## src/rtl/pipo_load_arbiter_if.sv

```systemverilog
// Request/acknowledge and holding-register bundle for pipo_load_arbiter.
// Requesters sit on the master side, the arbiter on the slave side.
interface pipo_load_arbiter_if #(
    parameter int NREQ  = 4,
    parameter int WIDTH = 4,
    parameter int IDW   = 2
);
    logic [NREQ-1:0]       req;
    logic [NREQ*WIDTH-1:0] req_data;
    logic [NREQ-1:0]       ack;
    logic [WIDTH-1:0]      parallel_out;
    logic                  load_en;
    logic [IDW-1:0]        grant_id;
    logic                  busy;

    modport master (
        output req, req_data,
        input  ack, parallel_out, load_en, grant_id, busy
    );

    modport slave (
        input  req, req_data,
        output ack, parallel_out, load_en, grant_id, busy
    );
endinterface

```

## src/rtl/pipo_load_arbiter.sv

```systemverilog
// Round-robin arbiter loading one shared PIPO register, 4-phase req/ack.
// PIPO_ARB_PRIO_EN: requester 0 gets fixed top priority without moving ptr.
module pipo_load_arbiter #(
    parameter int NREQ  = 4,
    parameter int WIDTH = 4,
    parameter int IDW   = 2
) (
    input  logic               clk,
    input  logic               reset,
    pipo_load_arbiter_if.slave bus
);

    typedef enum logic {IDLE, ACK} state_t;

    state_t           state, state_n;
    logic [IDW-1:0]   ptr, ptr_n;
    logic [IDW-1:0]   win, win_inc;
    logic             found;
    logic [NREQ-1:0]  ack, ack_n;
    logic [WIDTH-1:0] pout, pout_n;
    logic             load_en, load_en_n;
    logic [IDW-1:0]   grant_id, grant_id_n;
    logic             busy, busy_n;

    // Scan ptr, ptr+1, ... wrapping, first set bit wins
    always_comb begin
        int j;
        j     = 0;
        win   = '0;
        found = 1'b0;
        for (int k = 0; k < NREQ; k++) begin
            j = int'(ptr) + k;
            if (j >= NREQ) j = j - NREQ;
            if (!found && bus.req[j]) begin
                win   = IDW'(j);
                found = 1'b1;
            end
        end
`ifdef PIPO_ARB_PRIO_EN
        if (bus.req[0]) win = '0;
`endif
    end

    assign win_inc = (int'(win) == NREQ - 1) ? '0 : win + 1'b1;

    always_comb begin
        state_n    = state;
        ptr_n      = ptr;
        ack_n      = ack;
        pout_n     = pout;
        load_en_n  = 1'b0;
        grant_id_n = grant_id;
        busy_n     = busy;
        unique case (state)
            IDLE: begin
                if (found) begin
                    pout_n      = bus.req_data[int'(win)*WIDTH +: WIDTH];
                    ack_n       = '0;
                    ack_n[win]  = 1'b1;
                    load_en_n   = 1'b1;
                    grant_id_n  = win;
                    busy_n      = 1'b1;
                    state_n     = ACK;
`ifdef PIPO_ARB_PRIO_EN
                    if (!bus.req[0]) ptr_n = win_inc;
`else
                    ptr_n = win_inc;
`endif
                end
            end
            ACK: begin
                if (!bus.req[grant_id]) begin
                    ack_n   = '0;
                    busy_n  = 1'b0;
                    state_n = IDLE;
                end
            end
            default: state_n = IDLE;
        endcase
    end

    always_ff @(posedge clk or negedge reset) begin
        if (!reset) begin
            state    <= IDLE;
            ptr      <= '0;
            ack      <= '0;
            pout     <= '0;
            load_en  <= 1'b0;
            grant_id <= '0;
            busy     <= 1'b0;
        end else begin
            state    <= state_n;
            ptr      <= ptr_n;
            ack      <= ack_n;
            pout     <= pout_n;
            load_en  <= load_en_n;
            grant_id <= grant_id_n;
            busy     <= busy_n;
        end
    end

    assign bus.ack          = ack;
    assign bus.parallel_out = pout;
    assign bus.load_en      = load_en;
    assign bus.grant_id     = grant_id;
    assign bus.busy         = busy;

endmodule

```

## src/flat_wrapper.sv

```systemverilog
// flat-port wrapper written by rule: the top's interface ports become plain ports
module pipo_load_arbiter_flat 
#(
    parameter int NREQ  = 4,
    parameter int WIDTH = 4,
    parameter int IDW   = 2
)
  (clk, reset, bus_req, bus_req_data, bus_ack, bus_parallel_out, bus_load_en, bus_grant_id, bus_busy);
  pipo_load_arbiter_if #(.NREQ(NREQ), .WIDTH(WIDTH), .IDW(IDW)) bus_i ();
  input  logic clk;
  input  logic reset;
  input wire logic [$bits(bus_i.req)-1:0] bus_req;
  input wire logic [$bits(bus_i.req_data)-1:0] bus_req_data;
  output wire logic [$bits(bus_i.ack)-1:0] bus_ack;
  output wire logic [$bits(bus_i.parallel_out)-1:0] bus_parallel_out;
  output wire logic [$bits(bus_i.load_en)-1:0] bus_load_en;
  output wire logic [$bits(bus_i.grant_id)-1:0] bus_grant_id;
  output wire logic [$bits(bus_i.busy)-1:0] bus_busy;
  assign bus_i.req = bus_req;
  assign bus_i.req_data = bus_req_data;
  assign bus_ack = bus_i.ack;
  assign bus_parallel_out = bus_i.parallel_out;
  assign bus_load_en = bus_i.load_en;
  assign bus_grant_id = bus_i.grant_id;
  assign bus_busy = bus_i.busy;
  pipo_load_arbiter #(.NREQ(NREQ), .WIDTH(WIDTH), .IDW(IDW)) u_core (.clk(clk), .reset(reset), .bus(bus_i));
endmodule
```

## config.mk

```make
export PLATFORM = asap7
export DESIGN_NAME = pipo_load_arbiter_flat
export DESIGN_NICKNAME = d
export VERILOG_FILES = /design/src/rtl/pipo_load_arbiter_if.sv /design/src/rtl/pipo_load_arbiter.sv /design/src/flat_wrapper.sv
export SDC_FILE = /design/constraint.sdc
export NUM_CORES = 1
export LEC_CHECK = 0
export ABC_AREA = 1
export BUFFER_PORTS_ARGS = -buffer_cell BUFx3_ASAP7_75t_R
export CAP_MARGIN = 0
export CORE_MARGIN = 0.75
export CORE_UTILIZATION = 45
export CORNER = BC
export CTS_CLUSTER_SIZE = 20
export DETAILED_ROUTE_END_ITERATION = 8
export PLACE_DENSITY = 0.8
export SLEW_MARGIN = 20
export SYNTH_ARGS = -nofsm -noshare
export SYNTH_HDL_FRONTEND = slang
export SYNTH_SLANG_ARGS = --single-unit
```

## constraint.sdc

```tcl
# times in ps, capacitances in fF
create_clock -name clk -period 350 [get_ports clk]
set_input_delay 52.5 -clock clk [delete_from_list [all_inputs] [get_ports clk]]
set_output_delay 52.5 -clock clk [all_outputs]
set_load 1 [all_outputs]
```

==> reports/results.ini, run 1 <==
[floorplanning]
rows=25
initial_core_util_pct=46.27
fp.dieArea_um2=70.53
core_um2=46.29
dieWidth_um=8.398
io_pins=34
fp.dieH_um=8.398

[synthesis]
synth_top_area_share_pct=26.55
synth_commonest_cells=33 x INVx1, 22 x NAND2x1, 18 x AOI21x1
ys_seq_area_share_pct=26.55
syn_area_um2=21.42
synth_ff_type=DFFASRHQNx1
ys_top_cells_by_area=DFFASRHQNx1 27%, AOI21x1 9.8%, NAND2x1 9.0%
synth_top_area_cell=DFFASRHQNx1
yosysMostFrequentCell=INVx1
ys_ff_latch=15
syn_avg_cell_area_um2=0.1253
async_reset_ff_share_pct=100.0
yosys_warnings=1
synthCells=171
synth.distinct_cells=28

[sta]
relSlewSlack_pct=69.17
finalCritPeriodShare_pct=85.92
fin_skew_ps=2.269
worstMarginPinSlew_ps=98.66
rsz0062_at_grt=false
timing.fmax_ghz=3.325
setup-tns-final_ps=0
hold_violations=0
setup_violations=0
drv_slew=0
post-route-min-period_ps=300.7

[clock_network]
clock_latency_ps=32
cts_setup_buffers=0
cts_resized=0
clk_pin_slew_ps=21
cts-buffers-inserted=3
clockRootBuffer=BUFx2
cts_tree=built
cts_hold_buffers=0
clock-sinks=15
htree_levels=1
clock_path_buffers=2

[critical_path]
critical_path.top_delay_family=simple AND/OR/NAND/NOR gates
crit_buf_inv=2
startpoint=u_core.ptr[0]
r2r_start=u_core.ptr[0]
worst-r2r-setup-slack_ps=49
crit_path_start_kind=register
end_kind=register
cp.arrival_ps=320
cp_slowest_cell=DFFASRHQNx1
critPathRequiredTime_ps=369
worst-path-max-fanout=11
critPathKind=register to register
path_cells=INVx6 > NOR2x1 > NOR2x2 > NOR2x1 > NAND2x1 > AND2x2 > INVx1 > AOI21x1 > AOI21x1 > NAND3x1
critPathMaxStageDelay_ps=84

[drt]
drc=0
viasPerCell=5.643
firstDrtPassIters=2
vias=1518
drt_wl_total_um=371
routedWlPerCell_um=1.379
drt-m2-wl_um=155
wl_m3_um=172
drtAntennaViolNets=0
drt_iter0_markers=39
dr_wl_m4_um=30

[pwr]
power.leakage_nw=13.59
ir_drop_uv=4982
finalPower_mw=0.7623
powerDensity_nw_per_um2=29110

[final_layout]
seqCellArea_um2=5.686
final_cell_area_um2=26.19
antenna_cells=0
final_nets=242
area_growth_syn_to_layout_pct=22.26
drive_gt1_share_pct=29.22
multi_input_area_um2=13.11
n_fill_cell=243

[worst_hold_path]
hp-class=input port to asynchronous set/reset pin

[status]
outcome=complete, no violations

[placed_design]
gp_congestion=0.5039
dp_hpwl_um=309.2
port-buffer-count=33
placed_area_um2=25.73

[grt]
grt_pass1_vias=1438
track_usage_pct=6.948
grt_pass1_wl_um=613
grt_max_degree=16
overflow=0

[job]
maxCapViolations=0

-- kinds of logic (layout without fill, tap and decap cells) --
family          after synthesis  count (layout)  synth area share, %
other cells                   1              15               0.2042
xor+xnor                      2               2                1.566
buf+inv                      42              76                12.05
flops                        15              15                26.55
compound gates               44              44                23.49
simple gates                 67              67                36.15
-- placed cells by master, fill, tap and decap left out, types with 2 or more instances in the layout --
cell,instances
NOR2x1,16
NAND3x1,9
AOI21x1,18
OA21x2,2
INVx4,2
BUFx2,3
INVx1,33
NAND2x2,8
INVx2,2
TIEHIx1,15
DFFASRHQNx1,15
OAI21x1,10
NOR2x2,3
AND2x2,2
BUFx3,34
NAND2x1,22
AO21x1,8
NOR3x1,4
AO22x1,4
-- per-stage QoR --
step	hold WS, ps	cells	util [%]	worst slack (ps)
final	16.36	269	56.57	49.29
after global routing	15.66	269	56.57	37.03
after CTS	16.80	269	56.57	49.61
after detailed placement	47.73	265	55.59	53.02
after global placement	47.99	265	55.59	58.10
after floorplan	35.60	185	-	119.7
-- worst paths after layout --
check / endpoint / cells past startpoint
min in group clk: u_core.bus.parallel_out[1] / 3
setup reg to reg: u_core.bus.parallel_out[3] / 10
max in group asynchronous: u_core.bus.grant_id[1] / 1
setup / recovery: u_core.bus.parallel_out[3] / 10
hold reg to reg: u_core.bus.busy / 2
hold / removal: u_core.bus.ack[1] / 1
-- area by class of cell --
class | count | share of cell area [%]
clock buffer | 4 | 1.726
inverter | 38 | 7.071
multi-input combinational | 113 | 50.06
sequential | 15 | 21.71
tap | 50 | 5.568
tie | 15 | 2.506
timing repair buffer | 34 | 11.36
-- metal layers --
metal | vias to the layer above | global-route usage, % | share of wire, %
M1 | 613 | - | -
M2 | 802 | 16.45 | 42
M3 | 83 | 13.49 | 46
M4 | 20 | 2.225 | 8.1
M5 | 0 | 1.579 | 3.2
M6 | 0 | 0 | 0
M7 | - | 0 | 0
-- power by group --
part	switching [mW]	internal, mW
sequential	0.0305	0.105
clock	0.0218	0.0308
combinational	0.359	0.215
total	0.411	0.351
-- state kept, by name, indices dropped and copies added, names as in the netlist --
name,count
u_core.bus.ack,4
u_core.bus.busy,1
u_core.bus.grant_id,2
u_core.bus.load_en,1
u_core.bus.parallel_out,4
u_core.ptr,2
u_core.state,1
No activity file was read; power rests on OpenSTA's default activity.
==> run 2: changes to the inputs <==
--- a/config.mk
+++ b/config.mk
@@ -5,7 +5,6 @@
 export SDC_FILE = /design/constraint.sdc
 export NUM_CORES = 1
 export LEC_CHECK = 0
-export ABC_AREA = 1
 export BUFFER_PORTS_ARGS = -buffer_cell BUFx3_ASAP7_75t_R
 export CAP_MARGIN = 0
 export CORE_MARGIN = 0.75
@@ -13,7 +12,7 @@
 export CORNER = BC
 export CTS_CLUSTER_SIZE = 20
 export DETAILED_ROUTE_END_ITERATION = 8
-export PLACE_DENSITY = 0.8
+export PLACE_DENSITY = 0.79
 export SLEW_MARGIN = 20
 export SYNTH_ARGS = -nofsm -noshare
 export SYNTH_HDL_FRONTEND = slang
==> run 2 against run 1 <==
Clock skew about the same. Design area is 30% lower. Non-clock buffer count fell by 1. Maximum frequency increased by 46%. Global-route usage fell by 0.23 points. Sequential share of layout area grew 9.3 points. Power is 46% lower. Clock-buffer cell count unchanged. Synthesized cell count decreased by 39%. Area after synthesis fell by 35%.
==> reports/results.ini, run 2 <==
[synthesis]
ys_top_cells_by_area=DFFASRHQNx1 41%, AO21x1 6.9%, INVx1 6.9%
yosysMostFrequentCell=INVx1
syn_avg_cell_area_um2=0.1326  ; +5.9%
synth_top_area_share_pct=40.84  ; +14 points
yosys_warnings=1  ; unchanged
ys_ff_latch=15  ; unchanged
synthCells=105  ; -39%
ys_seq_area_share_pct=40.84  ; +14 points
synth_commonest_cells=22 x INVx1, 15 x DFFASRHQNx1, 11 x AO21x1
synth.distinct_cells=24  ; -14%
syn_area_um2=13.92  ; -35%
synth_ff_type=DFFASRHQNx1
async_reset_ff_share_pct=100.0  ; unchanged
synth_top_area_cell=DFFASRHQNx1

[floorplanning]
fp.dieH_um=7.062  ; -16%
core_um2=29.74  ; -36%
rows=20  ; -20%
dieWidth_um=7.062  ; -16%
io_pins=34  ; unchanged
fp.dieArea_um2=49.87  ; -29%
initial_core_util_pct=46.81  ; +0.55 points

[sta]
fin_skew_ps=2.291  ; +0.02218 ps
fin_ws_ps=144.0  ; +94.72 ps
setup-tns-final_ps=0  ; unchanged
setup_violations=0  ; unchanged
post-route-min-period_ps=206.0  ; -94.72 ps
timing.fmax_ghz=4.855  ; +46%
finalCritPeriodShare_pct=58.85  ; -27 points
rsz0062_at_grt=false
hold_violations=0  ; unchanged
worstMarginPinSlew_ps=62.74  ; -35.92 ps
relSlewSlack_pct=80.39  ; +11 points
drv_slew=0  ; unchanged

[final_layout]
drive_gt1_share_pct=41.45  ; +12 points
final_cell_mix=33 x BUFx3, 22 x INVx1, 15 x DFFASRHQNx1, 15 x TIEHIx1, 11 x AO21x1
layout_commonest_cell=BUFx3
fin_util_pct=61.72  ; +5.1 points
final_nets=175  ; -28%
n_fill_cell=162  ; -33%
antenna_cells=0  ; unchanged
area_growth_syn_to_layout_pct=31.83

[placed_design]
dp_hpwl_um=210.7  ; -32%
port-buffer-count=33  ; unchanged
gp_congestion=0.4584  ; -9.0%
dp_slack_ps=137.0  ; +83.93 ps

[critical_path]
path_cells=OR3x1 > OA211x2 > OR4x1 > OAI21x1 > AO221x2
worst-path-max-fanout=11  ; unchanged
critPathKind=register to register
crit_path_start_kind=register
critPathMaxStageDelay_ps=66  ; -18 ps
end_kind=register
cp_slowest_cell=DFFASRHQNx1
r2r_cells=5  ; -5
critPathRequiredTime_ps=368  ; about the same
worst-r2r-setup-slack_ps=144  ; +95 ps
cp.arrival_ps=224  ; -96 ps

[drt]
drtAntennaViolNets=0  ; unchanged
routedWlPerCell_um=1.339  ; -2.9%
drt_wl_total_um=257  ; -31%
vias=1080  ; -29%
firstDrtPassIters=3  ; +1
drt_iter0_markers=28  ; -28%
drc=0  ; unchanged
viasPerCell=5.625  ; -0.32%

[pwr]
combPwrFrac_pct=56.7  ; -19 points
p_sw_share_pct=39.56  ; -14 points
p_sw_mw=0.1625  ; -61%
seqPwrFrac_pct=34.7  ; +17 points
power.leakage_nw=8.849  ; -35%
intPower_mw=0.2483  ; -29%
ir_drop_uv=10100  ; +100%
pwr-share-clk_pct=8.5  ; +1.6 points
powerDensity_nw_per_um2=22380  ; -23%

[grt]
grt_pass1_vias=1099  ; -24%
track_usage_pct=6.714  ; -0.23 points
grt_max_degree=16  ; unchanged
overflow=0  ; unchanged
grt_pass1_wl_um=436  ; -29%

[clock_network]
clock_latency_ps=31  ; about the same
clockRootBuffer=BUFx2
clock-sinks=15  ; unchanged
htree_levels=1  ; unchanged
cts_tree=built
clock_path_buffers=2  ; unchanged
cts_hold_buffers=0  ; unchanged
clk_pin_slew_ps=19  ; -2 ps
cts-buffers-inserted=3  ; unchanged
cts_resized=0  ; unchanged
cts_setup_buffers=0  ; unchanged

[worst_hold_path]
hp-class=input port to asynchronous set/reset pin

[status]
outcome=complete, no violations

[job]
maxCapViolations=0  ; unchanged

## run 2: final cells by class
cell class	instances	area (um^2)	share of cell area [%]
Tap cell	40	1.166	6.354
Timing Repair Buffer	33	2.887	15.73
Clock buffer	4	0.2916	1.589
Tie cell	15	0.6561	3.574
Multi-Input combinational cell	62	6.590	35.90
Sequential cell	15	5.686	30.98
Inverter	23	1.079	5.878
## run 2: per-layer routing
layer  part of all wire (%)  up-vias  routed length [um]  global-route usage, %
M1                        -      424                   -                      -
M6                        0        0                   0                      0
M3                       51       53                 131                  14.49
M4                      6.6       22                  17                  1.849
M5                      5.4        0                  14                  3.043
M7                        0        -                   0                      0
M2                       36      581                  93                  13.34
## run 2: worst paths after layout
kind | start | to
worst min-delay path | reset | u_core.bus.ack[0]
worst max register to register | u_core.ptr[1] | u_core.bus.parallel_out[3]
worst max-delay path | u_core.ptr[1] | u_core.bus.parallel_out[3]
worst min register to register | u_core.bus.ack[0] | u_core.bus.ack[0]
min in group clk | u_core.bus.ack[0] | u_core.bus.ack[0]
max in group asynchronous | reset | u_core.bus.parallel_out[0]
## run 2: kinds of logic after synthesis
family                 synth area share (%)
flip-flops                            40.84
AO/OA/AOI/OAI                         27.64
other                                0.3141
XOR/XNOR                              1.152
AND/OR/NAND/NOR                       18.53
buffers and inverters                 11.52
## run 2: worst max-delay path, delay by kind of cell (launching register included)
family             cells  cell delay [ps]
AOI/OAI and AO/OA      3               63
and+or+nand+nor        2               61
DFF                    1               66
## run 2: power by group through the flow
| stage | clock [mW] | sequential (mW) | combinational [mW] |
|---|---|---|---|
| floorplan | 0 | 0.136 | 0.195 |
| detailed placement | 0 | 0.145 | 0.234 |
| global route | 0.0372 | 0.145 | 0.245 |
| CTS | 0.0352 | 0.143 | 0.234 |
| global placement | 0 | 0.144 | 0.231 |
| finish | 0.0350 | 0.143 | 0.233 |
## run 2: through the flow
| stage | instance area [um^2] | cells | total power, mW | hold WS [ps] |
|---|---|---|---|---|
| 2_1_floorplan | 14.54 | 119 | 0.3313 | 35.60 |
| 3_3_place_gp | 18.06 | 188 | 0.3745 | 38.61 |
| 3_5_place_dp | 18.06 | 188 | 0.3785 | 39.07 |
| 4_1_cts | 18.36 | 192 | 0.4121 | 18.19 |
| 5_1_grt | 18.36 | 192 | 0.4277 | 17.50 |
| 6_report | 18.36 | 192 | 0.4109 | 17.84 |
==> run 3: changes to the inputs <==
==> constraint.sdc (replaced) <==
# times in ps, capacitances in fF
create_clock -name clk -period 190 [get_ports clk]
set_input_delay 28.5 -clock clk [delete_from_list [all_inputs] [get_ports clk]]
set_output_delay 28.5 -clock clk [all_outputs]
set_load 1 [all_outputs]
==> run 3 against run 2 <==
Hold slack lost 13 ps. Clock-buffer cell count is the same. Clock skew is essentially flat. Global-route usage grew 0.73 points. Design area grew 5.2%. Sequential share of layout area shrank 1.5 points. Final cell count grew 5.2%. Combinational power grew 110%. Sequential power grew 77%. First-iteration DRC count shrank 14%. Critical path type unchanged. Largest cell class unchanged.
==> reports/results.ini, run 3 (synthesized netlist as in run 2, its figures left out) <==
[clock_network]
clock-sinks=15  ; unchanged
clock_latency_ps=31  ; about the same
clock_path_buffers=2  ; unchanged
cts_resized=0  ; unchanged
cts-buffers-inserted=3  ; unchanged
clockRootBuffer=BUFx2
clk_pin_slew_ps=19  ; about the same
cts_tree=built
htree_levels=1  ; unchanged

[grt]
overflow=0  ; unchanged
grt_pass1_wl_um=478  ; +9.6%
track_usage_pct=7.439  ; +0.73 points
grt_max_degree=16  ; unchanged
grt_pass1_vias=1154  ; +5.0%

[critical_path]
end_kind=register
critPathRequiredTime_ps=208  ; -160 ps
worst-path-max-fanout=9  ; -2
critPathKind=register to register
cp.arrival_ps=204  ; -20 ps
crit_path_start_kind=register

[drt]
vias=1133  ; +4.9%
drt_wl_total_um=279  ; +8.6%
drtAntennaViolNets=0  ; unchanged
routedWlPerCell_um=1.381  ; +3.2%
drt_iter0_markers=24  ; -14%
drc=0  ; unchanged
viasPerCell=5.609  ; -0.29%
firstDrtPassIters=2  ; -1

[floorplanning]
core_um2=29.74  ; unchanged
rows=20  ; unchanged
initial_core_util_pct=46.81  ; unchanged
fp.dieArea_um2=49.87  ; unchanged
fp.dieH_um=7.062  ; unchanged
io_pins=34  ; unchanged
dieWidth_um=7.062  ; unchanged

[worst_hold_path]
hp-class=input port to asynchronous set/reset pin

[sta]
setup-tns-final_ps=0  ; unchanged
worstMarginPinSlew_ps=50.78  ; -11.96 ps
rsz0062_at_grt=true
setup_violations=0  ; unchanged
relSlewSlack_pct=84.13  ; +3.7 points
post-route-min-period_ps=185.7  ; -20.26 ps
drv_slew=0  ; unchanged
finalCritPeriodShare_pct=97.75  ; +39 points
fin_skew_ps=2.334  ; +0.04243 ps
hold_violations=0  ; unchanged
timing.fmax_ghz=5.384  ; +11%

[placed_design]
port-buffer-count=33  ; unchanged
dp_hpwl_um=224.7  ; +6.6%
gp_congestion=0.4756  ; +3.8%
placed_area_um2=18.50  ; +2.4%

[final_layout]
area_growth_syn_to_layout_pct=38.64
final_cell_area_um2=19.30  ; +5.2%
final_nets=185  ; +5.7%
final_cell_mix=40 x BUFx3, 22 x INVx1, 15 x DFFASRHQNx1, 15 x TIEHIx1, 11 x AO21x1
layout_commonest_cell=BUFx3
antenna_cells=0  ; unchanged
drive_gt1_share_pct=45.06  ; +3.6 points

[pwr]
power.leakage_nw=9.576  ; +8.2%
ir_drop_uv=19640  ; +94%
powerDensity_nw_per_um2=41900  ; +87%

[job]
maxCapViolations=0  ; unchanged

[status]
outcome=complete, no violations

[run 3: cell count changes in the layout (fill, tap and decap cells not counted)]
| cell | change |
|---|---|
| OA211x2 | +1 |
| BUFx2 | +1 |
| BUFx3 | +7 |
| BUFx6f | +1 |
[run 3: worst paths after layout]
check	from	to	slack [ps]	cells past startpoint
max	u_core.ptr[1]	u_core.bus.parallel_out[1]	4	6
min	reset	u_core.bus.ack[0]	5	2
max reg2reg	u_core.ptr[1]	u_core.bus.parallel_out[1]	4	6
min reg2reg	u_core.bus.ack[0]	u_core.bus.ack[0]	39	1
max in group asynchronous	reset	u_core.bus.parallel_out[3]	173	2
min in group clk	bus_req_data[6]	u_core.bus.parallel_out[2]	21	3
[run 3: what timing repair did]
action | CTS | global route
gates cloned | 1 | 0
hold endpoints to repair | 15 | 0
setup endpoints to repair | 6 | 2
pin swaps | 1 | 3
setup buffers | 3 | 0
hold buffers | 1 | 0
[run 3: through the flow]
step	util (%)	hold slack, ps	std cells	total power [mW]	setup WS, ps
CTS	64.90	5.221	202	0.8126	4.510
floorplan	-	11.60	119	0.6103	3.831
global placement	62.21	32.83	193	0.7137	-3.720
global route	64.90	3.737	202	0.8428	-0.3078
detailed placement	62.21	32.45	193	0.7228	-6.984
finish	64.90	5.054	202	0.8087	4.271
[run 3: worst max-delay path, stage by stage (launching register included)]
cell and delay (ps):
DFFASRHQNx1 44, BUFx6f 18, OA211x2 25, OA21x2 27, OR4x1 32, OAI21x1 6, AO221x2 17
[run 3: area by class of cell]
| class | instances | area [um^2] |
|---|---|---|
| tie | 15 | 0.6561 |
| sequential | 15 | 5.686 |
| clock buffer | 4 | 0.2916 |
| fill | 168 | 10.44 |
| timing repair buffer | 42 | 3.718 |
| inverter | 23 | 1.079 |
| multi-input combinational | 63 | 6.707 |
| tap | 40 | 1.166 |
[run 3: layer usage]
layer | track usage, % | wire length (um)
M2 | 14.59 | 89
M3 | 16.49 | 147
M4 | 1.597 | 27
M5 | 3.478 | 14
M6 | 0 | 0
M7 | 0 | 0
[run 3: report_power, final]
part           leakage (nW)  internal, mW  switching, mW
logic                  7.68         0.264          0.227
registers              1.72         0.205         0.0489
clock network         0.174        0.0281         0.0362
